**src/rtl/decoder_nx2n_pulse_if.sv**
```systemverilog
// Request channel of decoder_nx2n_pulse: select code and pulse length over valid/ready.
//   master : requester (drives in_valid, in_sel, in_len; observes in_ready)
//   slave  : decoder   (observes in_valid, in_sel, in_len; drives in_ready)
interface decoder_nx2n_pulse_if #(
    parameter int unsigned SEL_W = 3,
    parameter int unsigned LEN_W = 4
);
    logic             in_valid;
    logic             in_ready;
    logic [SEL_W-1:0] in_sel;
    logic [LEN_W-1:0] in_len;

    modport master (output in_valid, output in_sel, output in_len, input in_ready);
    modport slave  (input in_valid, input in_sel, input in_len, output in_ready);
endinterface

```
**src/rtl/decoder_nx2n_pulse.sv**
```systemverilog
// N-to-2^N one-hot decoder with registered, timed pulse outputs.
// A request (select, length) is accepted over a valid/ready handshake; the selected
// line is driven high for max(len,1) cycles, followed by a one-cycle done strobe.
// Optional macro DECODER_PULSE_GAP_EN: after the pulse, hold off for an equal-length
// all-zero gap (50% duty cycle) and strobe done at the end of the gap instead.
// Ports:
//   clk, rst_n : clock (rising edge), asynchronous active-low reset
//   en         : block enable; low aborts an active pulse/gap without done
//   req        : request channel (in_valid, in_ready, in_sel, in_len)
//   out_y      : registered one-hot / all-zero line outputs
//   busy       : high whenever the FSM is not idle
//   done       : one-cycle completion strobe
module decoder_nx2n_pulse #(
    parameter int unsigned SEL_W = 3,
    parameter int unsigned LEN_W = 4
) (
    input  logic                     clk,
    input  logic                     rst_n,
    input  logic                     en,
    decoder_nx2n_pulse_if.slave      req,
    output logic [(2**SEL_W)-1:0]    out_y,
    output logic                     busy,
    output logic                     done
);
    localparam int unsigned OUT_N = 2 ** SEL_W;

`ifdef DECODER_PULSE_GAP_EN
    typedef enum logic [1:0] {IDLE, PULSE, GAP} state_t;
`else
    typedef enum logic [1:0] {IDLE, PULSE} state_t;
`endif

    state_t             state, state_nxt;
    logic [LEN_W-1:0]   cnt, cnt_nxt;
    logic [SEL_W-1:0]   sel_q, sel_nxt;
    logic [OUT_N-1:0]   out_nxt;
    logic               done_nxt;
`ifdef DECODER_PULSE_GAP_EN
    logic [LEN_W-1:0]   len_q, len_nxt;   // pulse length minus one, reused as gap length
`endif

    // Handshake and status derive from the state register only.
    assign req.in_ready = en && (state == IDLE);
    assign busy         = (state != IDLE);

    // State and output registers.
    always_ff @(posedge clk or negedge rst_n) begin
        if (!rst_n) begin
            state <= IDLE;
            cnt   <= '0;
            sel_q <= '0;
            out_y <= '0;
            done  <= 1'b0;
`ifdef DECODER_PULSE_GAP_EN
            len_q <= '0;
`endif
        end else begin
            state <= state_nxt;
            cnt   <= cnt_nxt;
            sel_q <= sel_nxt;
            out_y <= out_nxt;
            done  <= done_nxt;
`ifdef DECODER_PULSE_GAP_EN
            len_q <= len_nxt;
`endif
        end
    end

    // Next-state and next-output logic.
    always_comb begin
        state_nxt = state;
        cnt_nxt   = cnt;
        sel_nxt   = sel_q;
        out_nxt   = '0;
        done_nxt  = 1'b0;
`ifdef DECODER_PULSE_GAP_EN
        len_nxt   = len_q;
`endif
        case (state)
            IDLE: begin
                if (en && req.in_valid) begin
                    sel_nxt   = req.in_sel;
                    // Zero length maps to one cycle, so cnt never underflows.
                    cnt_nxt   = (req.in_len == '0) ? '0 : req.in_len - LEN_W'(1);
                    out_nxt   = OUT_N'(1) << req.in_sel;
                    state_nxt = PULSE;
`ifdef DECODER_PULSE_GAP_EN
                    len_nxt   = (req.in_len == '0) ? '0 : req.in_len - LEN_W'(1);
`endif
                end
            end
            PULSE: begin
                if (!en) begin
                    cnt_nxt   = '0;
                    state_nxt = IDLE;
                end else if (cnt != '0) begin
                    cnt_nxt   = cnt - LEN_W'(1);
                    out_nxt   = OUT_N'(1) << sel_q;
                end else begin
`ifdef DECODER_PULSE_GAP_EN
                    cnt_nxt   = len_q;
                    state_nxt = GAP;
`else
                    done_nxt  = 1'b1;
                    state_nxt = IDLE;
`endif
                end
            end
`ifdef DECODER_PULSE_GAP_EN
            GAP: begin
                if (!en) begin
                    cnt_nxt   = '0;
                    state_nxt = IDLE;
                end else if (cnt != '0) begin
                    cnt_nxt   = cnt - LEN_W'(1);
                end else begin
                    done_nxt  = 1'b1;
                    state_nxt = IDLE;
                end
            end
`endif
            default: begin
                cnt_nxt   = '0;
                state_nxt = IDLE;
            end
        endcase
    end
endmodule
```
**src/flat_wrapper.sv**
```systemverilog
// flat-port wrapper written by rule: the top's interface ports become plain ports
module decoder_nx2n_pulse_flat 
#(
    parameter int unsigned SEL_W = 3,
    parameter int unsigned LEN_W = 4
)
  (clk, rst_n, en, out_y, busy, done, req_in_valid, req_in_sel, req_in_len, req_in_ready);
  decoder_nx2n_pulse_if #(.SEL_W(SEL_W), .LEN_W(LEN_W)) req_i ();
  input  logic clk;
  input  logic rst_n;
  input  logic en;
  output logic [(2**SEL_W)-1:0] out_y;
  output logic busy;
  output logic done;
  input wire logic [$bits(req_i.in_valid)-1:0] req_in_valid;
  input wire logic [$bits(req_i.in_sel)-1:0] req_in_sel;
  input wire logic [$bits(req_i.in_len)-1:0] req_in_len;
  output wire logic [$bits(req_i.in_ready)-1:0] req_in_ready;
  assign req_i.in_valid = req_in_valid;
  assign req_i.in_sel = req_in_sel;
  assign req_i.in_len = req_in_len;
  assign req_in_ready = req_i.in_ready;
  decoder_nx2n_pulse #(.SEL_W(SEL_W), .LEN_W(LEN_W)) u_core (.clk(clk), .rst_n(rst_n), .en(en), .req(req_i), .out_y(out_y), .busy(busy), .done(done));
endmodule
```
**config.mk**
```make
export PLATFORM = ihp-sg13g2
export DESIGN_NAME = decoder_nx2n_pulse_flat
export DESIGN_NICKNAME = d
export VERILOG_FILES = /design/src/rtl/decoder_nx2n_pulse_if.sv /design/src/rtl/decoder_nx2n_pulse.sv /design/src/flat_wrapper.sv
export SDC_FILE = /design/constraint.sdc
export NUM_CORES = 1
export LEC_CHECK = 0
export ABC_CLOCK_PERIOD_IN_PS = 1450
export BUFFER_PORTS_ARGS = -buffer_cell sg13g2_buf_2
export CORE_AREA = 20 20 83 86
export CTS_BUF_LIST = sg13g2_buf_4 sg13g2_buf_8 sg13g2_buf_16
export DETAILED_ROUTE_END_ITERATION = 8
export DIE_AREA = 0 0 103 106
export GPL_ROUTABILITY_DRIVEN = 0
export PLACE_DENSITY = 0.62
export REMOVE_ABC_BUFFERS = 1
export SLEW_MARGIN = 20
export SYNTH_ARGS = -nofsm -noshare
export SYNTH_HDL_FRONTEND = slang
export SYNTH_SLANG_ARGS = --single-unit
```
**constraint.sdc**
```tcl
create_clock -name clk -period 1.45 [get_ports clk]
set_input_delay 0.435 -clock clk [delete_from_list [all_inputs] [get_ports clk]]
set_output_delay 0.435 -clock clk [all_outputs]
set_load 0.005 [all_outputs]
```
* Word level (Yosys, flattened, before mapping) *
Index checks and enable logic that the tools add are counted.

word-level totals
  input port bits = 11
  flip-flop bits (word level) = 18
  output and inout port bits = 11

cells by class
  reduce and logical (&&, ||, !) cells = 9
  muxes and demuxes = 16
  equality and inequality tests = 4
  add/sub/neg operators = 2
  shifts and indexed selects = 2

operator list
  operator               number
  $mux W8                3
  $mux W4                4
  $pmux W8 S2            1
  $shl A1 B3 Y8 const A  2
  $pmux W4 S2            1
  $sub A4 B1 Y4 const B  2
  $mux W2                3
  $reduce_and A2 Y1      3
  $logic_not A4 Y1       1
  $pmux W2 S2            1
  $reduce_bool A4 Y1     1
  $mux W1                3
  $ne A3 B2 Y1 const B   1
  $ne A3 B3 Y1 const B   1
  $eq A2 B1 Y1 const B   1
  $logic_and A1 B1 Y1    2
  $logic_not A2 Y1       1
  $ne A2 B2 Y1 const B   1
  $reduce_bool A2 Y1     1

* Longest topological paths before layout *
Gate-level depths: netlist of run 1.

  word-level depth = 4
  depth in mapped cells = 5

* Least setup slack after synthesis of run 1 *
OpenSTA, ideal clock, no wires.

  kind = input -> register
  start point = in en
  end point = reg u_core.out_y[1]
  library setup time = 127 ps
  required time = 1323 ps
  slack = 444 ps
  arrival = 878 ps
  buffers on the path = 0
  cell stages on the path = 4
  cells stage by stage = nand3b_1 > or2_1 > or2_1 > o21ai_1

between the ends
  longest elaborated chain between the ends = 3
  elaborated cells on any way between the ends = 4
  classes of those cells = mux: 3; reduce/logical: 1

ends and longest elaborated chain
  item                         line                      text
  start: declaration           flat_wrapper.sv:11        input logic en;
  $logic_and A1 B1 Y1          decoder_nx2n_pulse.sv:81  if (en && req.in_valid) begin
  $mux W8                      decoder_nx2n_pulse.sv:81
  $pmux W8 S2 *                decoder_nx2n_pulse.sv:79  case (state)
  named net u_core.out_nxt[1]  decoder_nx2n_pulse.sv:36  logic [OUT_N-1:0] out_nxt;
  end signal: assignment       decoder_nx2n_pulse.sv:61  out_y <= out_nxt;
  end: declaration             decoder_nx2n_pulse.sv:21  output logic [(2**SEL_W)-1:0] out_y,

The timed path passes the listed nets; every way through them passes the cells marked *.
A chain may end at the register's enable or synchronous reset.

* Worst setup path in the final report of run 1 *
  start point = in en
  end point = out req_in_ready

between the ends
  longest elaborated chain between the ends = 1

ends and longest elaborated chain
  item                 line                      text
  $logic_and A1 B1 Y1  decoder_nx2n_pulse.sv:43  assign req.in_ready = en && (state == IDLE);
  end: declaration     flat_wrapper.sv:18        output wire logic [$bits(req_i.in_ready)-1:0] req_in_ready;

Every way passes these cells.

==> results of run 1 <==
layout by cell type, fill, tap and decap left out:
cell type,instances
buf_1,4
nand3_1,6
o21ai_1,16
nand2_1,9
buf_2,21
a21oi_1,4
nand3b_1,3
and2_1,3
nor2b_1,2
a22oi_1,1
mux2_1,1
or3_1,1
a21o_1,2
nor2_1,5
mux2_2,1
nor3_2,2
nor4_1,2
buf_4,5
nor3_1,2
inv_1,8
or2_1,4
nand2b_1,3
dfrbpq_1,17
nor4_2,1
nand4_1,2
registers in the layout (all words and copies together), names as in the netlist:
name and count:
u_core.state 1, u_core.out_y 8, u_core.done 1, u_core.cnt 4
u_core.sel_q 3
power by group:
group | switching (mW) | internal (mW)
Clock | 0.105 | 0.133
Combinational | 0.105 | 0.0911
Sequential | 0.0459 | 0.729
worst min path at each step:
| stage | depth (start not counted) | to | start | slack (ps) |
|---|---|---|---|---|
| after global routing | 2 | u_core.out_y[6] | u_core.sel_q[1] | 360 |
| after floorplan | 2 | u_core.out_y[6] | u_core.sel_q[1] | 300 |
| final | 2 | u_core.out_y[6] | u_core.sel_q[1] | 340 |
| after detailed placement | 2 | u_core.out_y[6] | u_core.sel_q[1] | 320 |
| after CTS | 2 | u_core.out_y[6] | u_core.sel_q[1] | 340 |
| after global placement | 2 | u_core.out_y[6] | u_core.sel_q[1] | 320 |
cell families after synthesis:
| family | after synthesis | share of synthesized area (%) |
|---|---|---|
| multiplexers | 2 | 2.43 |
| AO/OA/AOI/OAI | 23 | 13.9 |
| buffers and inverters | 6 | 3.23 |
| flip-flops | 17 | 53.0 |
| AND/OR/NAND/NOR | 45 | 27.5 |
area by class of cell:
type	count	area (um^2)	area share (%)
multi-input combinational	70	688	37.0
sequential	17	833	44.9
clock inverter	3	16.3	0.880
timing repair buffer	25	220	11.8
clock buffer	5	72.6	3.91
inverter	5	27.2	1.47
per-layer routing:
metal   GRT usage (%)  routed length [um]
Metal2           9.66                1450
Metal3           6.52                1360
Metal4              0                  38
Metal5              0                   4
metrics by stage:
stage                     util, %  instance area (um^2)  hold slack (ps)
final                        49.2                  1860              338
after global routing         49.2                  1860              361
after CTS                    49.2                  1860              341
after detailed placement     46.8                  1770              321
after global placement       46.8                  1770              322
after floorplan                 -                  1550              297
worst max-delay path, stage by stage:
cell	delay (ps)
buf_2	90
inv_1	60
nor2_1	60
buf_2	80
cells in the mapped netlist:
master | number | share of area (%)
nand4_1 | 2 | 1.4
o21ai_1 | 16 | 9.2
a22oi_1 | 1 | 0.69
dfrbpq_1 | 17 | 53
a21oi_1 | 4 | 2.3
nor2_1 | 5 | 2.3
nor3_2 | 2 | 2.1
nor3_1 | 2 | 1.2
or3_1 | 1 | 0.81
a21o_1 | 2 | 1.6
nand2b_1 | 3 | 1.7
mux2_2 | 1 | 1.3
nor4_1 | 2 | 1.4
inv_1 | 5 | 1.7
nand3b_1 | 3 | 2.4
nor4_2 | 1 | 1.4
nor2b_1 | 2 | 1.2
mux2_1 | 1 | 1.2
buf_8 | 1 | 1.5
and2_1 | 3 | 1.7
nand3_1 | 6 | 3.5
or2_1 | 4 | 2.3
nand2_1 | 9 | 4.2
==> metrics, run 1 <==
post-synthesis register bit count=17; Reg-to-Reg End=u_core.cnt[2]; placed insts=117; hold buffer count at CTS=0; dpl hpwl=2.28 mm; relative slew slack=89.7%; clock-pin slew on the worst setup and hold paths=40 ps; max-cap violation count=0; skew final=5.86 ps; post-synthesis cell type count=23; reg2reg setup slack=520 ps; diode count=0; worst skew pair latency=180 ps; worst-case clock buffer depth=2; nets=135; H-tree levels=2; total CTS buffers=5; Mapped Cells=93; setup violators final=0; Final Max Slew Viols=0; period utilization=80.3%; crit path capture type=output port; fmax=859 MHz; Worst setup endpoint=req_in_ready; Worst R2R Start=u_core.state[0]; Crit path required time=1020 ps; DRT antenna net count=0; status=completed; first-pass GRT wire length=4.59 mm; Port-buffer cells=21; First-pass DRT Iterations=4; GR Util All Layers=3.93%; Final TNS setup=0 ps; num tapcells=0; Tot Pwr=1.21 mW; Mean Syn Cell Area=16.9 um^2; final WL=2.86 mm; vias per inst=6.19; Post-CTS Setup Bufs=0; power density cells=651 mW/mm^2; RSZ-0062 raised after global routing=false; DRC Markers=0; PostCTS Resize Cnt=0; number of fillers in the final layout=235; max-fanout violation count=0; Worst Setup Start Kind=primary input; post-synthesis sequential area ratio=53.0%; crit path DAT=730 ps; P_leak=126 nW; Via Count=774; total congestion overflow=0; peak supply drop=0.00380 V; routed len/inst=22.9 um; clk sinks=17; DIE WIDTH=103 um; share of cells above drive strength 1=24.0%; TritonCTS clock tree=done; Cell Rows=16; vias in the first global route=773; Die ar.=0.0109 mm^2; Tmin final=1160 ps; Iter 0 DRT Violations=50; Final Hold Fails=0; Syn. warnings=1; final std cells w/o fill=125; Worst Reg2Reg Path Length in Cells=5; root buf cell=buf_4; largest net degree at the start of global routing=9; Initial Utilization=41.6%; WS Path Type=in2out; dpl ws=281 ps; Core Region=0.00377 mm^2; Slew @ Worst Pin=259 ps; synthesis-to-layout area growth=18.1%; initial antenna violation count=0; Die H=106 um; crit path launch=en; Netlist Area Pre-Place=0.00157 mm^2; CP Max Fanout=7; Ports=22; Hold WC Path Type=reg2reg; Final WS setup=285 ps
Note: power is estimated with default switching activity, not from simulation.
==> run 2, diff against run 1 <==
Settings changed: ABC_CLOCK_PERIOD_IN_PS 1450 to 970, PLACE_DENSITY 0.62 to 0.65.
Clock period 1.45 ns to 0.97 ns, I/O delays scaled along.
==> metrics, run 2 (synthesis results as in run 1) <==
Port-buffer cells=21 (unchanged); fmax=1080 MHz; total CTS buffers=5 (unchanged); status=completed; worst skew pair latency=190 ps (about the same); vias in the first global route=803 (+3.9%); Cell Rows=16 (unchanged); crit path capture type=output port; Hold WC Path Type=in2reg; RSZ-0062 raised after global routing=false; worst path cell trace=buf_2, nor2_1, buf_2; clk sinks=17 (unchanged); TritonCTS clock tree=done; setup violators final=0 (unchanged); leading cell type in the layout, fill and taps excluded=buf_2; Largest register FFs=8 (unchanged); peak supply drop=0.00548 V (+44%); WS Path Type=reg2out; P_leak=123 nW (-1.7%); worst hold slack=302 ps (-35.8 ps); vias per inst=6.25 (+1.0%); crit path DAT=630 ps (-100 ps); largest net degree at the start of global routing=9 (unchanged); kind of cell adding the most delay to the critical path=flip-flops; DRT antenna net count=0 (unchanged); First-pass DRT Iterations=4 (unchanged); root buf cell=buf_4; Final Max Slew Viols=0 (unchanged); Die H=106 um (unchanged); commonest cells after routing, fill and taps aside=24 x buf_2, 16 x o21ai_1, 16 x dfrbpq_1; Area after DPL=0.00182 mm^2 (+2.8%); max-cap violation count=0 (unchanged); share of cells above drive strength 1=26.9% (+2.9 points); total congestion overflow=0 (unchanged); DIE WIDTH=103 um (unchanged); synthesis-to-layout area growth=21.9%; Die ar.=0.0109 mm^2 (unchanged); dpl hpwl=2.30 mm (+0.88%); routed len/inst=22.5 um (-1.8%); Initial Utilization=41.6% (unchanged); GR Util All Layers=4.09% (+0.16 points); largest registers=u_core.out_y (8), u_core.cnt (4), u_core.sel_q (3); Slew @ Worst Pin=189 ps (-70.3 ps); initial antenna violation count=0 (unchanged); final instance area=0.00192 mm^2 (+3.2%); largest register by flop count=u_core.out_y; Via Count=813 (+5.0%); Core Region=0.00377 mm^2 (unchanged); nets=140 (+3.7%); clock-pin slew on the worst setup and hold paths=40 ps (about the same); final WL=2.92 mm (+2.2%); Most common cell on crit path=buf_2; Tmin final=922 ps; period utilization=95.0%; skew final=4.53 ps (-1.33 ps); Ports=22 (unchanged); crit path max-delay cell type=dfrbpq_2; num tapcells=0 (unchanged); Iter 0 DRT Violations=40 (-20%); number of fillers in the final layout=235 (unchanged); Worst Setup Start Kind=flop; H-tree levels=2 (unchanged); worst-case clock buffer depth=2 (unchanged); Worst path max stage delay=200 ps (+110 ps); Final Hold Fails=0 (unchanged); max-fanout violation count=0 (unchanged); Crit path required time=680 ps (-340 ps); power density cells=967 mW/mm^2 (+49%); diode count=0 (unchanged); crit path buf inv count=2 (-1); DRC Markers=0 (unchanged); relative slew slack=92.5% (+2.8 points); first-pass GRT wire length=4.80 mm (+4.4%); CP Max Fanout=6 (-1)
==> run 2: final timing paths <==
check                      slack [ps]  cells after the start             from               to
max                                50                      3  u_core.state[0]     req_in_ready
min                               300                      3    req_in_sel[1]  u_core.sel_q[1]
max reg2reg                        80                      5  u_core.state[0]  u_core.out_y[1]
min reg2reg                       330                      2  u_core.sel_q[1]  u_core.out_y[6]
max in group asynchronous         450                      2            rst_n  u_core.out_y[4]
min in group asynchronous         360                      1            rst_n  u_core.state[0]
==> run 2: layout make-up <==
cell class	count	area (um^2)	area share (%)
clock buffer	5	72.6	3.79
clock inverter	3	16.3	0.852
inverter	5	27.2	1.42
multi-input combinational	70	688	35.9
sequential	17	835	43.6
timing repair buffer	30	278	14.5
==> run 2: routing by layer <==
metal	track usage, %	vias to the layer above	wire length (um)
Metal1	-	413	-
Metal2	11.2	372	1450
Metal3	5.99	28	1360
Metal4	0	0	112
Metal5	0	-	0
==> run 2: worst reg2reg max path, stage by stage, from the launching register on <==
cell and delay [ps]:
dfrbpq_2 200, buf_1 100, nand3b_1 150, or2_1 160, or2_1 120, o21ai_1 30
==> run 2: report_power, final <==
group          internal (mW)  switching (mW)
logic                  0.160           0.174
clock network          0.198           0.170
registers               1.09          0.0588
total                   1.45           0.403
==> run 2: repair_timing <==
action | in CTS | in global routing
gates resized for setup | 2 | 0
setup buffers | 0 | 1
endpoints found under the hold margin | 0 | 0
setup endpoints to repair | 2 | 1
hold buffers | 0 | 0
gates cloned | 0 | 0
==> run 2: through the flow <==
stage / setup WS, ps / power (mW) / TNS [ps] / cells / util, %
6_report: 48.0 / 1.85 / 0 / 130 / 50.8
5_1_grt: 2.75 / 1.95 / 0 / 130 / 50.8
4_1_cts: 15.9 / 1.87 / 0 / 129 / 50.6
3_5_place_dp: -62.5 / 1.49 / -147 / 121 / 48.1
3_3_place_gp: -43.3 / 1.48 / -114 / 121 / 48.1
2_1_floorplan: 102 / 1.34 / 0 / 92 / -
